**src/rtl/modaddsub_stage_pkg.sv**
```systemverilog
// Shared defaults for the modular add/sub butterfly stage.
package modaddsub_stage_pkg;

   // Coefficient / modulus width in bits.
   localparam int DEFAULT_LOGQ      = 32;
   // Pipeline depth in cycles (legal 1..8).
   localparam int DEFAULT_DELAY_ADD = 2;
   // Width of the completed-transfer counter.
   localparam int DEFAULT_CNTW      = 16;

endpackage

```
**src/rtl/modaddsub_stage_if.sv**
```systemverilog
// Operand/result handshake bundle for modaddsub_stage.
// The slave side is the stage itself; the master side is whoever feeds it
// operands and drains its results.
interface modaddsub_stage_if
   import modaddsub_stage_pkg::*;
#(
   parameter int LOGQ = DEFAULT_LOGQ,
   parameter int CNTW = DEFAULT_CNTW
);

   logic            intt;
   logic            in_valid;
   logic            in_ready;
   logic [LOGQ-1:0] a;
   logic [LOGQ-1:0] b;
   logic [LOGQ-1:0] q;
   logic            out_valid;
   logic            out_ready;
   logic [LOGQ-1:0] sum;
   logic [LOGQ-1:0] dif;
   logic            out_intt;
   logic [CNTW-1:0] xfer_cnt;

   modport slave (
      input  intt, in_valid, a, b, q, out_ready,
      output in_ready, out_valid, sum, dif, out_intt, xfer_cnt
   );

   modport master (
      output intt, in_valid, a, b, q, out_ready,
      input  in_ready, out_valid, sum, dif, out_intt, xfer_cnt
   );

endinterface

```
**src/rtl/modaddsub_stage_modcorrect.sv**
```systemverilog
// Final-stage modular correction of a raw LOGQ+1-bit add or subtract result.
// SUB=1: sum path, subtract q when raw >= q.
// SUB=0: difference path, add q back when raw carries a borrow (MSB set).
// The corrected value always fits in LOGQ bits, so the adjust arithmetic is
// done modulo 2^LOGQ on the low bits only.
module modcorrect
   import modaddsub_stage_pkg::*;
#(
   parameter int LOGQ = DEFAULT_LOGQ,
   parameter bit SUB  = 1'b1
)(
   input  logic [LOGQ:0]   raw,
   input  logic [LOGQ-1:0] q,
   output logic [LOGQ-1:0] res
);

   if (SUB) begin : g_sub
      logic [LOGQ-1:0] adj;
      assign adj = raw[LOGQ-1:0] - q;
      // Full-width compare so a carry out of a+b is honoured.
      assign res = (raw >= {1'b0, q}) ? adj : raw[LOGQ-1:0];
   end else begin : g_add
      logic [LOGQ-1:0] adj;
      assign adj = raw[LOGQ-1:0] + q;
      // MSB of a-b in LOGQ+1 bits is the borrow (negative result).
      assign res = raw[LOGQ] ? adj : raw[LOGQ-1:0];
   end

endmodule

```
**src/rtl/modaddsub_stage.sv**
```systemverilog
// Pipelined modular add/subtract stage: sum=(a+b) mod q, dif=(a-b) mod q.
// Stage 1 registers the raw LOGQ+1-bit add/sub, middle stages only delay,
// and the final stage registers the corrected results. With DELAY_ADD=1 the
// raw and correction steps share the single stage. Every register, valid
// and tag bits included, loads only on advance, so a stalled consumer
// freezes the whole pipe instead of dropping items.
module modaddsub_stage
   import modaddsub_stage_pkg::*;
#(
   parameter int LOGQ      = DEFAULT_LOGQ,
   parameter int DELAY_ADD = DEFAULT_DELAY_ADD,
   parameter int CNTW      = DEFAULT_CNTW
)(
   input logic               clk,
   input logic               rst_n,
   modaddsub_stage_if.slave  bus
);

   // Raw-value stages sit in front of the final stage; keep at least one
   // array slot so the declaration stays legal for DELAY_ADD=1.
   localparam int RAWN = (DELAY_ADD > 1) ? DELAY_ADD - 1 : 1;

   logic            vld [DELAY_ADD];
   logic            tag [DELAY_ADD];
   logic [LOGQ:0]   s_raw [RAWN];
   logic [LOGQ:0]   d_raw [RAWN];

   logic            advance;
   logic [LOGQ:0]   s_in;
   logic [LOGQ:0]   d_in;
   logic [LOGQ:0]   s_fin;
   logic [LOGQ:0]   d_fin;
   logic [LOGQ-1:0] sum_c;
   logic [LOGQ-1:0] dif_c;
   logic [LOGQ-1:0] sum_reg;
   logic [LOGQ-1:0] dif_reg;
   logic [CNTW-1:0] cnt_reg;

   // Pipe moves whenever the output slot is empty or being drained.
   assign advance = ~(vld[DELAY_ADD-1] & ~bus.out_ready);

   // Raw add/sub in LOGQ+1 bits; the MSB of d_in is the borrow.
   assign s_in = {1'b0, bus.a} + {1'b0, bus.b};
   assign d_in = {1'b0, bus.a} - {1'b0, bus.b};

   genvar gi;

   // Valid/tag shift chain, one enabled flop per stage.
   for (gi = 0; gi < DELAY_ADD; gi++) begin : g_ctl
      if (gi == 0) begin : g_head
         // First stage captures the incoming valid and mode tag.
         always_ff @(posedge clk or negedge rst_n) begin
            if (!rst_n) begin
               vld[gi] <= 1'b0;
               tag[gi] <= 1'b0;
            end else if (advance) begin
               vld[gi] <= bus.in_valid;
               tag[gi] <= bus.intt;
            end
         end
      end else begin : g_body
         // Later stages take the previous stage's valid and tag.
         always_ff @(posedge clk or negedge rst_n) begin
            if (!rst_n) begin
               vld[gi] <= 1'b0;
               tag[gi] <= 1'b0;
            end else if (advance) begin
               vld[gi] <= vld[gi-1];
               tag[gi] <= tag[gi-1];
            end
         end
      end
   end

   // Raw-result stages in front of the final correction stage.
   for (gi = 0; gi < DELAY_ADD - 1; gi++) begin : g_raw
      if (gi == 0) begin : g_head
         // Stage 1 registers the uncorrected add/sub.
         always_ff @(posedge clk or negedge rst_n) begin
            if (!rst_n) begin
               s_raw[gi] <= '0;
               d_raw[gi] <= '0;
            end else if (advance) begin
               s_raw[gi] <= s_in;
               d_raw[gi] <= d_in;
            end
         end
      end else begin : g_body
         // Pure delay stages between stage 1 and the final stage.
         always_ff @(posedge clk or negedge rst_n) begin
            if (!rst_n) begin
               s_raw[gi] <= '0;
               d_raw[gi] <= '0;
            end else if (advance) begin
               s_raw[gi] <= s_raw[gi-1];
               d_raw[gi] <= d_raw[gi-1];
            end
         end
      end
   end

   // Source of the correction step: live inputs for a single-stage pipe,
   // otherwise the last raw stage.
   if (DELAY_ADD == 1) begin : g_fin_direct
      assign s_fin = s_in;
      assign d_fin = d_in;
   end else begin : g_fin_piped
      assign s_fin = s_raw[DELAY_ADD-2];
      assign d_fin = d_raw[DELAY_ADD-2];
   end

   modcorrect #(.LOGQ(LOGQ), .SUB(1'b1)) u_sum_corr (
      .raw (s_fin),
      .q   (bus.q),
      .res (sum_c)
   );

   modcorrect #(.LOGQ(LOGQ), .SUB(1'b0)) u_dif_corr (
      .raw (d_fin),
      .q   (bus.q),
      .res (dif_c)
   );

   // Final stage holds the corrected results; frozen while stalled.
   always_ff @(posedge clk or negedge rst_n) begin
      if (!rst_n) begin
         sum_reg <= '0;
         dif_reg <= '0;
      end else if (advance) begin
         sum_reg <= sum_c;
         dif_reg <= dif_c;
      end
   end

   // Count completed output transfers, wrapping naturally.
   always_ff @(posedge clk or negedge rst_n) begin
      if (!rst_n) begin
         cnt_reg <= '0;
      end else if (vld[DELAY_ADD-1] && bus.out_ready) begin
         cnt_reg <= cnt_reg + 1'b1;
      end
   end

   assign bus.in_ready  = advance;
   assign bus.out_valid = vld[DELAY_ADD-1];
   assign bus.out_intt  = tag[DELAY_ADD-1];
   assign bus.sum       = sum_reg;
   assign bus.dif       = dif_reg;
   assign bus.xfer_cnt  = cnt_reg;

endmodule

```
**src/flat_wrapper.sv**
```systemverilog
// flat-port wrapper written by rule: the top's interface ports become plain ports
module modaddsub_stage_flat import modaddsub_stage_pkg::*;
#(
   parameter int LOGQ      = DEFAULT_LOGQ,
   parameter int DELAY_ADD = DEFAULT_DELAY_ADD,
   parameter int CNTW      = DEFAULT_CNTW
)
  (clk, rst_n, bus_intt, bus_in_valid, bus_a, bus_b, bus_q, bus_out_ready, bus_in_ready, bus_out_valid, bus_sum, bus_dif, bus_out_intt, bus_xfer_cnt);
  modaddsub_stage_if #(.LOGQ(LOGQ), .CNTW(CNTW)) bus_i ();
  input logic clk;
  input logic rst_n;
  input wire logic [$bits(bus_i.intt)-1:0] bus_intt;
  input wire logic [$bits(bus_i.in_valid)-1:0] bus_in_valid;
  input wire logic [$bits(bus_i.a)-1:0] bus_a;
  input wire logic [$bits(bus_i.b)-1:0] bus_b;
  input wire logic [$bits(bus_i.q)-1:0] bus_q;
  input wire logic [$bits(bus_i.out_ready)-1:0] bus_out_ready;
  output wire logic [$bits(bus_i.in_ready)-1:0] bus_in_ready;
  output wire logic [$bits(bus_i.out_valid)-1:0] bus_out_valid;
  output wire logic [$bits(bus_i.sum)-1:0] bus_sum;
  output wire logic [$bits(bus_i.dif)-1:0] bus_dif;
  output wire logic [$bits(bus_i.out_intt)-1:0] bus_out_intt;
  output wire logic [$bits(bus_i.xfer_cnt)-1:0] bus_xfer_cnt;
  assign bus_i.intt = bus_intt;
  assign bus_i.in_valid = bus_in_valid;
  assign bus_i.a = bus_a;
  assign bus_i.b = bus_b;
  assign bus_i.q = bus_q;
  assign bus_i.out_ready = bus_out_ready;
  assign bus_in_ready = bus_i.in_ready;
  assign bus_out_valid = bus_i.out_valid;
  assign bus_sum = bus_i.sum;
  assign bus_dif = bus_i.dif;
  assign bus_out_intt = bus_i.out_intt;
  assign bus_xfer_cnt = bus_i.xfer_cnt;
  modaddsub_stage #(.LOGQ(LOGQ), .DELAY_ADD(DELAY_ADD), .CNTW(CNTW)) u_core (.clk(clk), .rst_n(rst_n), .bus(bus_i));
endmodule
```
**config.mk**
```make
export PLATFORM = ihp-sg13g2
export DESIGN_NAME = modaddsub_stage_flat
export DESIGN_NICKNAME = d
export VERILOG_FILES = /design/src/rtl/modaddsub_stage_pkg.sv /design/src/rtl/modaddsub_stage_if.sv /design/src/rtl/modaddsub_stage_modcorrect.sv /design/src/rtl/modaddsub_stage.sv /design/src/flat_wrapper.sv
export SDC_FILE = /design/constraint.sdc
export NUM_CORES = 1
export LEC_CHECK = 0
export ABC_AREA = 1
export BUFFER_PORTS_ARGS = -buffer_cell sg13g2_buf_2
export CAP_MARGIN = 30
export CORE_ASPECT_RATIO = 0.8
export CORE_MARGIN = 20
export CORE_UTILIZATION = 50
export CTS_BUF_LIST = sg13g2_buf_8
export DETAILED_ROUTE_END_ITERATION = 16
export PLACE_DENSITY = 0.76
export SYNTH_ARGS = -nofsm -noshare
export SYNTH_HDL_FRONTEND = slang
export SYNTH_SLANG_ARGS = --single-unit
```
**constraint.sdc**
```tcl
create_clock -name clk -period 3.55 [get_ports clk]
set_clock_uncertainty 0.15 [all_clocks]
set_input_delay 0.355 -clock clk [delete_from_list [all_inputs] [get_ports clk]]
set_output_delay 0.355 -clock clk [all_outputs]
set_load 0.005 [all_outputs]
```
---- After elaboration in Yosys (flattened, before gate mapping) ----
Index checks and enable logic that the tools add are counted.
operators by class
  add/sub/neg operators ................... 5
  bitwise gates (word level) .............. 3
  reductions and logical operators ........ 1
  $lt $le $gt $ge ......................... 1
  multiplexer cells ....................... 2
operators with widths
  kind                                                             number
  32-bit two-way mux                                               2
  32-bit by 32-bit adder with 33-bit output                        1
  33-bit by 32-bit greater-or-equal comparator with 1-bit output   1
  32-bit by 32-bit subtractor with 33-bit output                   1
  32-bit adder                                                     1
  32-bit subtractor                                                1
  16-bit by 1-bit adder with 16-bit output, second input constant  1
  1-bit inverter                                                   2
  1-bit bitwise AND                                                1
  1-bit logical AND                                                1
storage, ports and cells
  flip-flop bits (word level) ............. 150
  word-level logic and storage cells ...... 21
  input port bits ......................... 101
  output and inout port bits .............. 83

---- Depth between registers and ports, before layout ----
Gate-level depths: netlist (run 1).
  depth in word-level cells ............... 3
  depth in mapped cells ................... 45
  mapped depth without buffers ............ 45

---- Cells and area by module ----
From an unflattened synthesis (run 1), not the netlist that was laid out.
unflattened totals
  cell total of the unflattened synthesis .. 1591
  area total of the unflattened synthesis .. 20705.9 µm²
modules (own cells, without submodules)
  module                          instances  sequential area each (µm²)  cells each  area each (µm²)
  modaddsub_stage                 1          7299.3                      888         14475.3
  modcorrect (u_core.u_sum_corr)  1          0.0                         360         3207.8
  modcorrect (u_core.u_dif_corr)  1          0.0                         343         3022.8

---- Worst setup path after synthesis (run 1) ----
OpenSTA, ideal clock, no wires.
  path kind ............................... input-to-reg
  start point ............................. input bus_b[1]
  end point ............................... register u_core.d_raw (netlist bit u_core.d_fin[31])
  path buffers ............................ 0
  setup slack ............................. 0.640 ns
  cell stages on the path ................. 44
  library setup time ...................... 0.117 ns
  data required time ...................... 3.283 ns
  arrival ................................. 2.643 ns
  cells stage by stage .................... xnor2_1 > nand2_2 > nand2_1 > nand2_2 > nand2_2 > nand2_2 > nand2_1 > nand2_2 > nand2_2 > nand2_2 > nand2_2 > nand2_2 > nand2_2 > nand2_1 > nand2_2 > nand2_2 > nand2_2 > nand2_2 > [... 8 more ...] > nand2_1 > nand2_2 > nand2_2 > nand2_2 > nand2_1 > nand2_2 > nand2_2 > nand2_2 > nand2_1 > nand2_2 > nand2_2 > nand2_2 > nand2_1 > nand2_2 > nand2_2 > nand2_2 > nand3_1 > nand2_2
between the ends
  longest elaborated chain between the ends .. 1
ends and longest elaborated chain
  item                                            line                   text
  start: declaration                              flat_wrapper.sv:15     input wire logic [$bits(bus_i.b)-1:0] bus_b;
  32-bit by 32-bit subtractor with 33-bit output  modaddsub_stage.sv:44  assign d_in = {1'b0, bus.a} - {1'b0, bus.b};
  end signal: indexed assignment                  modaddsub_stage.sv:85  d_raw[gi] <= d_in;
  end: declaration                                modaddsub_stage.sv:26  logic [LOGQ:0] d_raw [RAWN];
Every way passes these cells.
A chain may end at the register's enable or synchronous reset.

==> results of run 1 <==
## cell usage after synthesis, types with 5 or more instances
cell,n
a21oi_1,151
nand2b_1,73
a21o_1,5
dfrbpq_1,149
nor2_1,175
and2_1,5
xnor2_1,80
nand3b_1,10
xor2_1,12
nand2_1,338
nor2_2,7
nand2_2,106
inv_1,244
nand2b_2,10
nand3_1,116
o21ai_1,121
nor2b_1,36
inv_2,6
a22oi_1,7
buf_4,8
buf_1,19
buf_8,11
## cells in the final DEF, fill, tap and decap left out, types with 2 or more instances in the layout
cell type / count
nor2b_2: 2
xnor2_1: 80
nor2_1: 175
a22oi_1: 7
nand2b_2: 10
buf_1: 106
inv_2: 6
nor3_1: 2
xor2_1: 12
nor2b_1: 36
o21ai_1: 121
nand2b_1: 73
nand2_2: 107
dfrbpq_1: 147
nand2_1: 337
nor2_2: 7
and2_1: 5
dfrbpq_2: 2
nand3_1: 116
buf_8: 50
a21o_1: 5
a21oi_1: 151
buf_2: 187
nand3b_1: 10
inv_1: 255
nand4_1: 4
## power groups by stage
| stage | combinational (mW) | sequential [mW] | clock [mW] |
|---|---|---|---|
| after floorplan | 1.20 | 3.02 | 0 |
| after global placement | 1.75 | 3.09 | 0 |
| after detailed placement | 1.78 | 3.10 | 0 |
| after CTS | 1.80 | 3.08 | 1.59 |
| after global routing | 2.03 | 3.12 | 1.67 |
| final | 1.80 | 3.08 | 1.58 |
## logic make-up (layout without fill, tap and decap cells)
kind of cell	after synthesis	in the layout	synth area share [%]
AND/OR/NAND/NOR	884	884	35.7
buffers and inverters	295	608	9.96
AO/OA/AOI/OAI	286	286	12.7
flip-flops	149	149	35.2
XOR/XNOR	92	92	6.44
## worst max-delay path: cells and delay by family (launching register included)
kind | cells | cell delay, ns
AO/OA/AOI/OAI | 1 | 0.08
buffers and inverters | 4 | 0.29
flip-flops | 1 | 0.21
AND/OR/NAND/NOR | 35 | 2.37
## cell type report
| cell class | count | area [um2] |
|---|---|---|
| Clock buffer | 49 | 1160 |
| Clock inverter | 11 | 59.9 |
| Fill cell | 2263 | 16600 |
| Inverter | 252 | 1420 |
| Multi-Input combinational cell | 1262 | 11400 |
| Sequential cell | 149 | 7300 |
| Timing Repair Buffer | 296 | 2550 |
## metrics by stage
| step | utilization (%) | TNS [ns] | std cells | power, mW |
|---|---|---|---|---|
| 2_1_floorplan | - | 0 | 1706 | 4.23 |
| 3_3_place_gp | 55.8 | 0 | 1946 | 4.84 |
| 3_5_place_dp | 55.8 | 0 | 1946 | 4.88 |
| 4_1_cts | 58.8 | 0 | 2006 | 6.47 |
| 5_1_grt | 59.0 | -0.206 | 2019 | 6.82 |
| 6_report | 59.0 | 0 | 2019 | 6.46 |
## worst min path at each step
stage / slack, ns / cells after the start / end
floorplan: 0.12 / 2 / u_core.bus.out_valid
global placement: 0.12 / 1 / u_core.bus.xfer_cnt[15]
detailed placement: 0.13 / 2 / u_core.bus.out_intt
CTS: 0.07 / 3 / u_core.tag[1]
global route: 0.08 / 3 / u_core.tag[1]
finish: 0.09 / 3 / u_core.tag[1]
## metal layers
metal,track usage [%],routed length (um),vias up
Metal3,16.4,20300,233
Metal4,0.296,1450,2
Metal1,-,-,6079
Metal5,0,14,-
Metal2,23.3,22600,4984
## repair_timing
action / in CTS / in global routing
gates resized for setup: 0 / 4
setup buffers: 0 / 13
setup endpoints to repair: 0 / 29
==> out/results.txt, run 1 <==
max-fanout violation count: 1
Clock Latency Late Sink: 0.30 ns
clock-pin slew on the worst setup and hold paths: 0.03 ns
reg2reg setup slack: 0.30 ns
Final ANT Viol Nets: 0
sw frac: 28.0%
worst r2r dst: u_core.bus.sum[25]
pre-CTS WS: 0.00954 ns
I/O Buffers: 183
R2R depth: 40
Num CTS Buffers: 49
Total Wirelength: 44,400 um
power per cell area: 271 mW/mm2
WL/cell: 22.0 um
Die Area: 0.0595 mm2
Initial Util: 51.3%
hold_sp: bus_intt
Cell variety after synth: 31
internal power: 4.65 mW
worst relative slew slack: 90.5%
CTS Hold Bufs: 0
vias in the first global route: 11,358
Max clock buf depth: 3
Peak VDD IR: 4.52 mV
crit path to: u_core.bus.sum[25]
switching power: 1.81 mW
largest area contributor in the synthesized netlist: dfrbpq_1
Critical Path Slowest Stage Cell: dfrbpq_2
Detailed Routing Iterations Pass 1: 4
top cells by area, synth: dfrbpq_1 (35%), nand2_1 (12%), a21oi_1 (6.6%)
Setup crit start: u_core.d_fin[0]
GRT Util Overall: 9.78%
global-route wire length before repair: 70,200 um
largest net degree at the start of global routing: 17
synthesized flop and latch total: 149
top cell type's share of synthesized area: 35.2%
gr ovfl total: 0
Min Hold Slack: 0.0895 ns
combinational power share: 27.9%
Mapped Cells: 1,706
worst-path fanout max: 8
max FFs per register: 33
Most common cell on crit path: nand2_2
Max Cap Viol: 0
Ys Warns: 1
io pins: 184
register area share after synthesis: 35.2%
max-slew violations: 0
drt drc: 0
H-tree Lvls: 5
worst path required time: 3.56 ns
clk root buf: buf_8
power share of the clock group: 24.4%
vias: 11,298
worst slew pin tran: 0.239 ns
hold crit path type: primary input to register
Worst Setup End Kind: register
Syn Area/Cell: 12.2 um2
post-DP HPWL: 36,500 um
initial antenna violation count: 0
Layout Nets: 2,111
Mapped Nets: 1,807
antenna diode count: 0
Final setup viols: 0
outcome: finished, violations left
Final Hold Fails: 0
sequential power share: 47.7%
Rows: 47
Primary FF master, synth: dfrbpq_1
Worst Slack Setup Final: 0.303 ns
max incr delay on CP: 0.21 ns
Tcrit/Tclk final: 91.5%
synthesized area: 0.0207 mm2
Core Region: 0.0404 mm2
share of layout cells above drive strength 1: 18.6%
Static Leak: 1180 nW
vias per inst: 5.60
crit path launch type: register
clk sinks: 149
Worst R2R Start: u_core.d_fin[0]
placed inst area: 0.0225 mm2
initial DRC count: 475
Syn-to-layout area delta: 15.1%
clock period minus worst slack: 3.25 ns
Fmax: 308 MHz
die width: 268 um
TritonCTS clock tree: done
# Taps: 0
critical path class: register to register
Design Area, Final: 0.0239 mm2
Die H: 222 um
Routability Congestion: 0.547
crit path DAT: 3.26 ns
failing checks: fanout limit
Power figures use the tool's default switching activity.
==> inputs of run 2 (changes only) <==
- ABC_AREA: 1 -> default
- PLACE_DENSITY: 0.76 -> 0.75
==> run 2 against run 1 <==
Against the previous run: the flow still finishes with violations (fanout limit); synthesized cell count up 0.35%; sequential share of layout area decreased by 0.82 points; utilization shrank 1.4 points; die area is 5.3% higher; final area up 2.7%; fmax shrank 3.9%; combinational power rose by 17%; worst hold slack improved by 0.0034 ns.
==> out/results.txt, run 2 <==
synthesized flop and latch total: 149 (unchanged)
area of all sequential standard cells: 0.00730 mm2 (about the same)
register area share after synthesis: 33.1% (-2.1 points)
Rows: 48 (+2.1%)
worst r2r dst: u_core.bus.sum[6]
WL Metal2: 23,700 um (+4.7%)
reg2reg setup slack: 0.17 ns (-0.13 ns)
Tcrit/Tclk final: 95.1% (+3.7 points)
die width: 275 um (+2.7%)
Max clock buf depth: 3 (unchanged)
Design Area, Final: 0.0245 mm2 (+2.7%)
TNS Setup: 0 ns (unchanged)
worst-path fanout max: 8 (unchanged)
vias per inst: 6.13 (+9.6%)
post-synthesis compound-gate area fraction: 17.8% (+5.1 points)
Final Hold Fails: 0 (unchanged)
hold crit path type: primary input to register
max-fanout violation count: 1 (unchanged)
top sig layer: Metal5
H-tree Lvls: 5 (unchanged)
Post-synth top cells: nor2_1 (194), nand2_1 (178), buf_1 (175)
WL/cell: 26.0 um (+18%)
sequential power share: 47.6% (about the same)
hold_sp: bus_intt
Die Area: 0.0626 mm2 (+5.3%)
xor and xnor area share after synthesis: 14.3% (+7.8 points)
max-slew violations: 0 (unchanged)
Metal3 wire len: 23,900 um (+18%)
crit path launch type: register
global-route wire length before repair: 76,500 um (+9.0%)
Mapped Cells: 1,712 (+0.35%)
Simple-Gate Fraction of Synth Area: 25.1% (-11 points)
clk root buf: buf_8
clock period minus worst slack: 3.38 ns (+0.131 ns)
Fmax: 296 MHz (-3.9%)
initial DRC count: 494 (+4.0%)
power per cell area: 285 mW/mm2 (+5.5%)
placed inst area: 0.0232 mm2 (+2.8%)
Cell variety after synth: 33 (+6.5%)
I/O Buffers: 183 (unchanged)
internal power: 4.97 mW (+6.9%)
post-DP HPWL: 40,300 um (+11%)
Total Wirelength: 49,000 um (+11%)
top cell type's share of synthesized area: 33.1% (-2.1 points)
Layout Nets: 1,977 (-6.3%)
Num CTS Buffers: 49 (unchanged)
antenna diode count: 0 (unchanged)
TritonCTS clock tree: done
Detailed Routing Iterations Pass 1: 5 (+1)
critical path class: register to register
Worst Hold End: u_core.tag[1]
Peak VDD IR: 3.92 mV (-13%)
max FFs per register: 33 (unchanged)
vias in the first global route: 11,796 (+3.9%)
Final ANT Viol Nets: 0 (unchanged)
combinational power share: 30.2% (+2.3 points)
largest net degree at the start of global routing: 17 (unchanged)
Metal4 Wirelength: 1420 um (-2.1%)
failing checks: fanout limit
top cells by area, synth: dfrbpq_1 (33%), xnor2_1 (9.6%), o21ai_1 (6.6%)
most frequent cells in the layout: nor2_1 (194), buf_2 (188), nand2_1 (178)
synthesized area: 0.0221 mm2 (+6.4%)
gr ovfl total: 0 (unchanged)
Routability Congestion: 0.579 (+5.9%)
crit path DAT: 3.40 ns (+0.14 ns)
Initial Util: 51.9% (+0.60 points)
Final setup viols: 0 (unchanged)
sw frac: 28.9% (+0.93 points)
Worst Setup End Kind: register
largest area contributor in the synthesized netlist: dfrbpq_1
Syn-to-layout area delta: 11.1%
power share of the clock group: 22.3% (-2.1 points)
outcome: finished, violations left
Multi-input gate area: 0.0128 mm2 (+13%)
Worst R2R Start: u_core.d_fin[0]
initial antenna violation count: 0 (unchanged)
Clock Latency Late Sink: 0.31 ns (about the same)
worst path required time: 3.57 ns (about the same)
most common cell after layout, fill and taps aside: nor2_1
R2R depth: 20 (-50%)
Static Leak: 1250 nW (+6.6%)
most frequent cell after synthesis: nor2_1
worst slew pin tran: 0.311 ns (+0.0724 ns)
Worst Slack Setup Final: 0.172 ns (-0.131 ns)
Filler Cell Count: 2,445 (+8.0%)
GRT Util Overall: 10.2% (+0.38 points)
Pwr Total: 7.00 mW (+8.3%)
Setup crit start: u_core.d_fin[0]
switching power: 2.02 mW (+12%)
pre-CTS WS: -0.0471 ns (-0.0567 ns)
WHS Path Cells: 2 (-1)
Die H: 228 um (+2.6%)
share of layout cells above drive strength 1: 14.3% (-4.4 points)
clock-pin slew on the worst setup and hold paths: 0.03 ns (about the same)
Primary FF master, synth: dfrbpq_1
clk sinks: 149 (unchanged)
Mapped Nets: 1,813 (+0.33%)
main combinational cell family by area after synthesis: simple AND/OR/NAND/NOR gates
Syn Area/Cell: 12.9 um2 (+6.0%)
worst relative slew slack: 87.6% (-2.9 points)
vias: 11,563 (+2.3%)
Max Cap Viol: 0 (unchanged)
io pins: 184 (unchanged)
Ys Warns: 1 (unchanged)
mux cell area share after synthesis: 0.576% (+0.58 points)
# Taps: 0 (unchanged)
Core Region: 0.0425 mm2 (+5.1%)
drt drc: 0 (unchanged)
## run 2: cell count changes after synthesis, sizes merged, moves of 14 or more
| cell | change |
|---|---|
| or2 | +14 |
| inv | -166 |
| a221oi | +23 |
| nor3 | +70 |
| nor4 | +22 |
| nand3 | -78 |
| xor2 | +59 |
| nand2 | -266 |
| buf | +161 |
| o21ai | +39 |
| xnor2 | +66 |
| a21o | +29 |
| nor2 | +14 |
| nand2b | -43 |
## run 2: power by group through the flow
stage | Combinational (mW) | Sequential, mW | Clock, mW
after floorplan | 1.49 | 3.15 | 0
after global placement | 2.03 | 3.33 | 0
after detailed placement | 2.08 | 3.34 | 0
after CTS | 2.09 | 3.33 | 1.57
after global routing | 2.34 | 3.38 | 1.65
final | 2.11 | 3.33 | 1.56
## run 2: final cells by class
type / instances / share of cell area [%]
Inverter: 86 / 1.91
Sequential cell: 149 / 29.8
Clock buffer: 49 / 4.72
Multi-Input combinational cell: 1276 / 52.2
Timing Repair Buffer: 314 / 11.1
Clock inverter: 11 / 0.244
## run 2: cells by family (layout without fill, tap and decap cells)
group / count (synthesis) / after routing
AO/OA/AOI/OAI: 399 / 399
XOR/XNOR: 217 / 217
buffers and inverters: 287 / 460
flip-flops: 149 / 149
multiplexers: 7 / 7
AND/OR/NAND/NOR: 653 / 653
## run 2: metrics by stage
| step | hold slack [ns] | utilization, % | instances |
|---|---|---|---|
| 2_1_floorplan | 0.113 | - | 1712 |
| 3_3_place_gp | 0.119 | 54.5 | 1820 |
| 3_5_place_dp | 0.126 | 54.5 | 1820 |
| 4_1_cts | 0.0718 | 57.4 | 1880 |
| 5_1_grt | 0.0752 | 57.7 | 1885 |
| 6_report | 0.0929 | 57.7 | 1885 |
## run 2: worst max-delay path, cell delays in order (launching register included)
cell and delay [ns]:
dfrbpq_2 0.22, nand2b_1 0.14, a221oi_1 0.23, nor3_1 0.08, o21ai_1 0.17, or3_1 0.22, a221oi_1 0.14, nor4_2 0.26
a22oi_1 0.14, nand3b_1 0.14, a21oi_2 0.14, nor3_2 0.09, nor4_1 0.25, nor3_2 0.13, a21o_1 0.14, a21oi_2 0.12
buf_8 0.12, buf_4 0.12, nor3_1 0.07, xnor2_1 0.10, a21oi_1 0.09
## run 2: how the worst max path moves through the flow
stage                         endpoint  slack, ns  depth (start not counted)
finish               u_core.bus.sum[6]       0.17                         20
global route        u_core.bus.sum[11]      -0.02                         20
CTS                  u_core.bus.sum[6]       0.11                         20
detailed placement  u_core.bus.dif[31]      -0.05                         20
global placement    u_core.bus.dif[31]       0.08                         20
floorplan           u_core.bus.dif[31]       0.38                         20
## run 2: repair_timing
item | CTS | global route
setup endpoints to repair | 0 | 35
hold buffers | 0 | 0
resized for setup | 0 | 10
hold endpoints to repair | 0 | 0
setup buffers | 0 | 5
## run 2: per-layer routing
layer   track usage (%)  vias to the layer above
Metal1                -                     6077
Metal2             23.1                     5255
Metal3             17.9                      229
Metal4            0.139                        2
Metal5                0                        -
==> inputs of run 3 (changes only) <==
- RECOVER_POWER: default -> 100
==> run 3 against run 2 <==
Against the previous run: the run still ends with fanout limit unresolved; final cell count did not move; final area fell by 0.68%; critical path depth did not move; global-route usage did not move; critical path type unchanged; largest cell class unchanged; largest power group unchanged.
==> out/results.txt, run 3 (synthesis gave the netlist of run 2 again) <==
worst path required time: 3.57 ns (about the same)
max-slew violations: 0 (unchanged)
power share of the clock group: 22.5% (+0.2 points)
Syn-to-layout area delta: 10.4%
drt drc: 0 (unchanged)
worst relative slew slack: 87.6% (about the same)
TNS Setup: 0 ns (unchanged)
sw frac: 29.1% (+0.25 points)
worst-path fanout max: 8 (unchanged)
CTS Hold Bufs: 0 (unchanged)
vias in the first global route: 11,796 (unchanged)
Worst R2R Start: u_core.d_fin[0]
clock period minus worst slack: 3.38 ns (+0.00228 ns)
failing checks: fanout limit
crit path to: u_core.bus.sum[6]
Worst Setup End Kind: register
initial DRC count: 446 (-9.7%)
initial antenna violation count: 0 (unchanged)
power per cell area: 284 mW/mm2 (-0.45%)
# Taps: 0 (unchanged)
Static Leak: 1250 nW (about the same)
Rows: 48 (unchanged)
clock-pin slew on the worst setup and hold paths: 0.03 ns (about the same)
Multi-input gate area: 0.0128 mm2 (about the same)
post-DP HPWL: 40,300 um (unchanged)
TritonCTS clock tree: done
Metal3 usage: 17.9% (unchanged)
most frequent cells in the layout: buf_1 (206), nor2_1 (194), nand2_1 (178)
Final setup viols: 0 (unchanged)
Setup crit start: u_core.d_fin[0]
internal power: 4.90 mW (-1.5%)
gr ovfl total: 0 (unchanged)
share of layout cells above drive strength 1: 9.55% (-4.7 points)
max-fanout violation count: 1 (unchanged)
critical path class: register to register
Final Hold Fails: 0 (unchanged)
switching power: 2.02 mW (-0.29%)
Metal4 GRT Util: 0.139% (unchanged)
worst slew pin tran: 0.312 ns (+0.000877 ns)
Max Cap Viol: 0 (unchanged)
Num CTS Buffers: 49 (unchanged)
Clock Latency Late Sink: 0.31 ns (about the same)
H-tree Lvls: 5 (unchanged)
Total Wirelength: 48,900 um (-0.28%)
Metal4 Wirelength: 1120 um (-21%)
Initial Util: 51.9% (unchanged)
vias: 11,566 (+0.026%)
Non-Filler Instances: 1,885 (unchanged)
Layout Nets: 1,977 (unchanged)
Worst Slack Setup Final: 0.170 ns (-0.00228 ns)
Peak VDD IR: 3.92 mV (about the same)
global-route wire length before repair: 76,500 um (unchanged)
Die Area: 0.0626 mm2 (unchanged)
reg2reg setup slack: 0.17 ns (about the same)
area of all sequential standard cells: 0.00730 mm2 (unchanged)
clk sinks: 149 (unchanged)
Min Hold Slack: 0.0940 ns (+0.00105 ns)
Filler Cell Count: 2,481 (+1.5%)
GRT Util Overall: 10.2% (unchanged)
most common cell after layout, fill and taps aside: buf_1
clk root buf: buf_8
Metal3 wire len: 23,900 um (-0.11%)
hold crit path type: primary input to register
GR Layer Usage Metal2: 23.1% (unchanged)
GRT busiest layer: Metal2
R2R depth: 20 (unchanged)
pre-CTS WS: -0.0471 ns (unchanged)
vias per inst: 6.14 (about the same)
Max clock buf depth: 3 (unchanged)
crit path launch type: register
Die H: 228 um (unchanged)
WL/cell: 25.9 um (-0.28%)
Pwr Total: 6.92 mW (-1.1%)
Detailed Routing Iterations Pass 1: 5 (unchanged)
combinational power share: 29.4% (-0.8 points)
I/O Buffers: 183 (unchanged)
largest net degree at the start of global routing: 17 (unchanged)
Routability Congestion: 0.579 (unchanged)
Tcrit/Tclk final: 95.2% (about the same)
io pins: 184 (unchanged)
Inst Count DP: 1,820 (unchanged)
outcome: finished, violations left
max FFs per register: 33 (unchanged)
crit path DAT: 3.40 ns (about the same)
sequential power share: 48.0% (+0.4 points)
Fmax: 296 MHz (about the same)
die width: 275 um (unchanged)
Final ANT Viol Nets: 0 (unchanged)
Core Region: 0.0425 mm2 (unchanged)
antenna diode count: 0 (unchanged)
worst r2r dst: u_core.bus.sum[6]
WL Metal2: 23,900 um (+0.79%)
-- run 3: metrics by stage --
step | area, um2 | util, %
3_3_place_gp | 23200 | 54.5
4_1_cts | 24400 | 57.4
6_report | 24300 | 57.3
3_5_place_dp | 23200 | 54.5
5_1_grt | 24300 | 57.3
2_1_floorplan | 22100 | -
-- run 3: timing repair --
item | in CTS | in global routing
setup endpoints to repair | 0 | 35
resized for setup | 0 | 10
setup buffers | 0 | 5
-- run 3: layout make-up --
cell class | instances | share of cell area, %
clock inverters | 11 | 0.246
multi-input cells | 1276 | 52.6
inverters | 86 | 1.92
clock buffers | 49 | 4.75
flip-flops and latches | 149 | 30.0
repair buffers | 314 | 10.5
-- run 3: power groups by stage --
stage / combinational, mW / sequential [mW] / clock, mW
after CTS: 2.09 / 3.33 / 1.57
final: 2.03 / 3.32 / 1.56
after floorplan: 1.49 / 3.15 / 0
after global placement: 2.03 / 3.33 / 0
after detailed placement: 2.08 / 3.34 / 0
after global routing: 2.27 / 3.38 / 1.65
-- run 3: worst min path at each step --
stage	depth (start not counted)	end	slack [ns]	start
detailed placement	2	u_core.bus.dif[0]	0.13	u_core.bus.dif[0]
global route	2	u_core.tag[1]	0.08	bus_intt
CTS	2	u_core.tag[1]	0.07	bus_intt
global placement	1	u_core.bus.out_valid	0.12	u_core.vld[1]
finish	2	u_core.tag[1]	0.09	bus_intt
floorplan	1	u_core.bus.out_valid	0.11	u_core.vld[1]
-- run 3: critical path: stages (launching register included) --
cell,delay (ns)
dfrbpq_2,0.22
nand2b_1,0.14
a221oi_1,0.23
nor3_1,0.08
o21ai_1,0.17
or3_1,0.22
a221oi_1,0.14
nor4_2,0.26
a22oi_1,0.14
nand3b_1,0.14
a21oi_2,0.14
nor3_2,0.09
nor4_1,0.25
nor3_2,0.13
a21o_1,0.14
a21oi_2,0.12
buf_8,0.12
buf_4,0.12
nor3_1,0.07
xnor2_1,0.10
a21oi_1,0.09
-- run 3: layer usage --
layer / vias to the layer above / part of all wire, %
Metal5: - / 0.027
Metal4: 2 / 2.3
Metal3: 206 / 49
Metal2: 5276 / 49
Metal1: 6082 / -
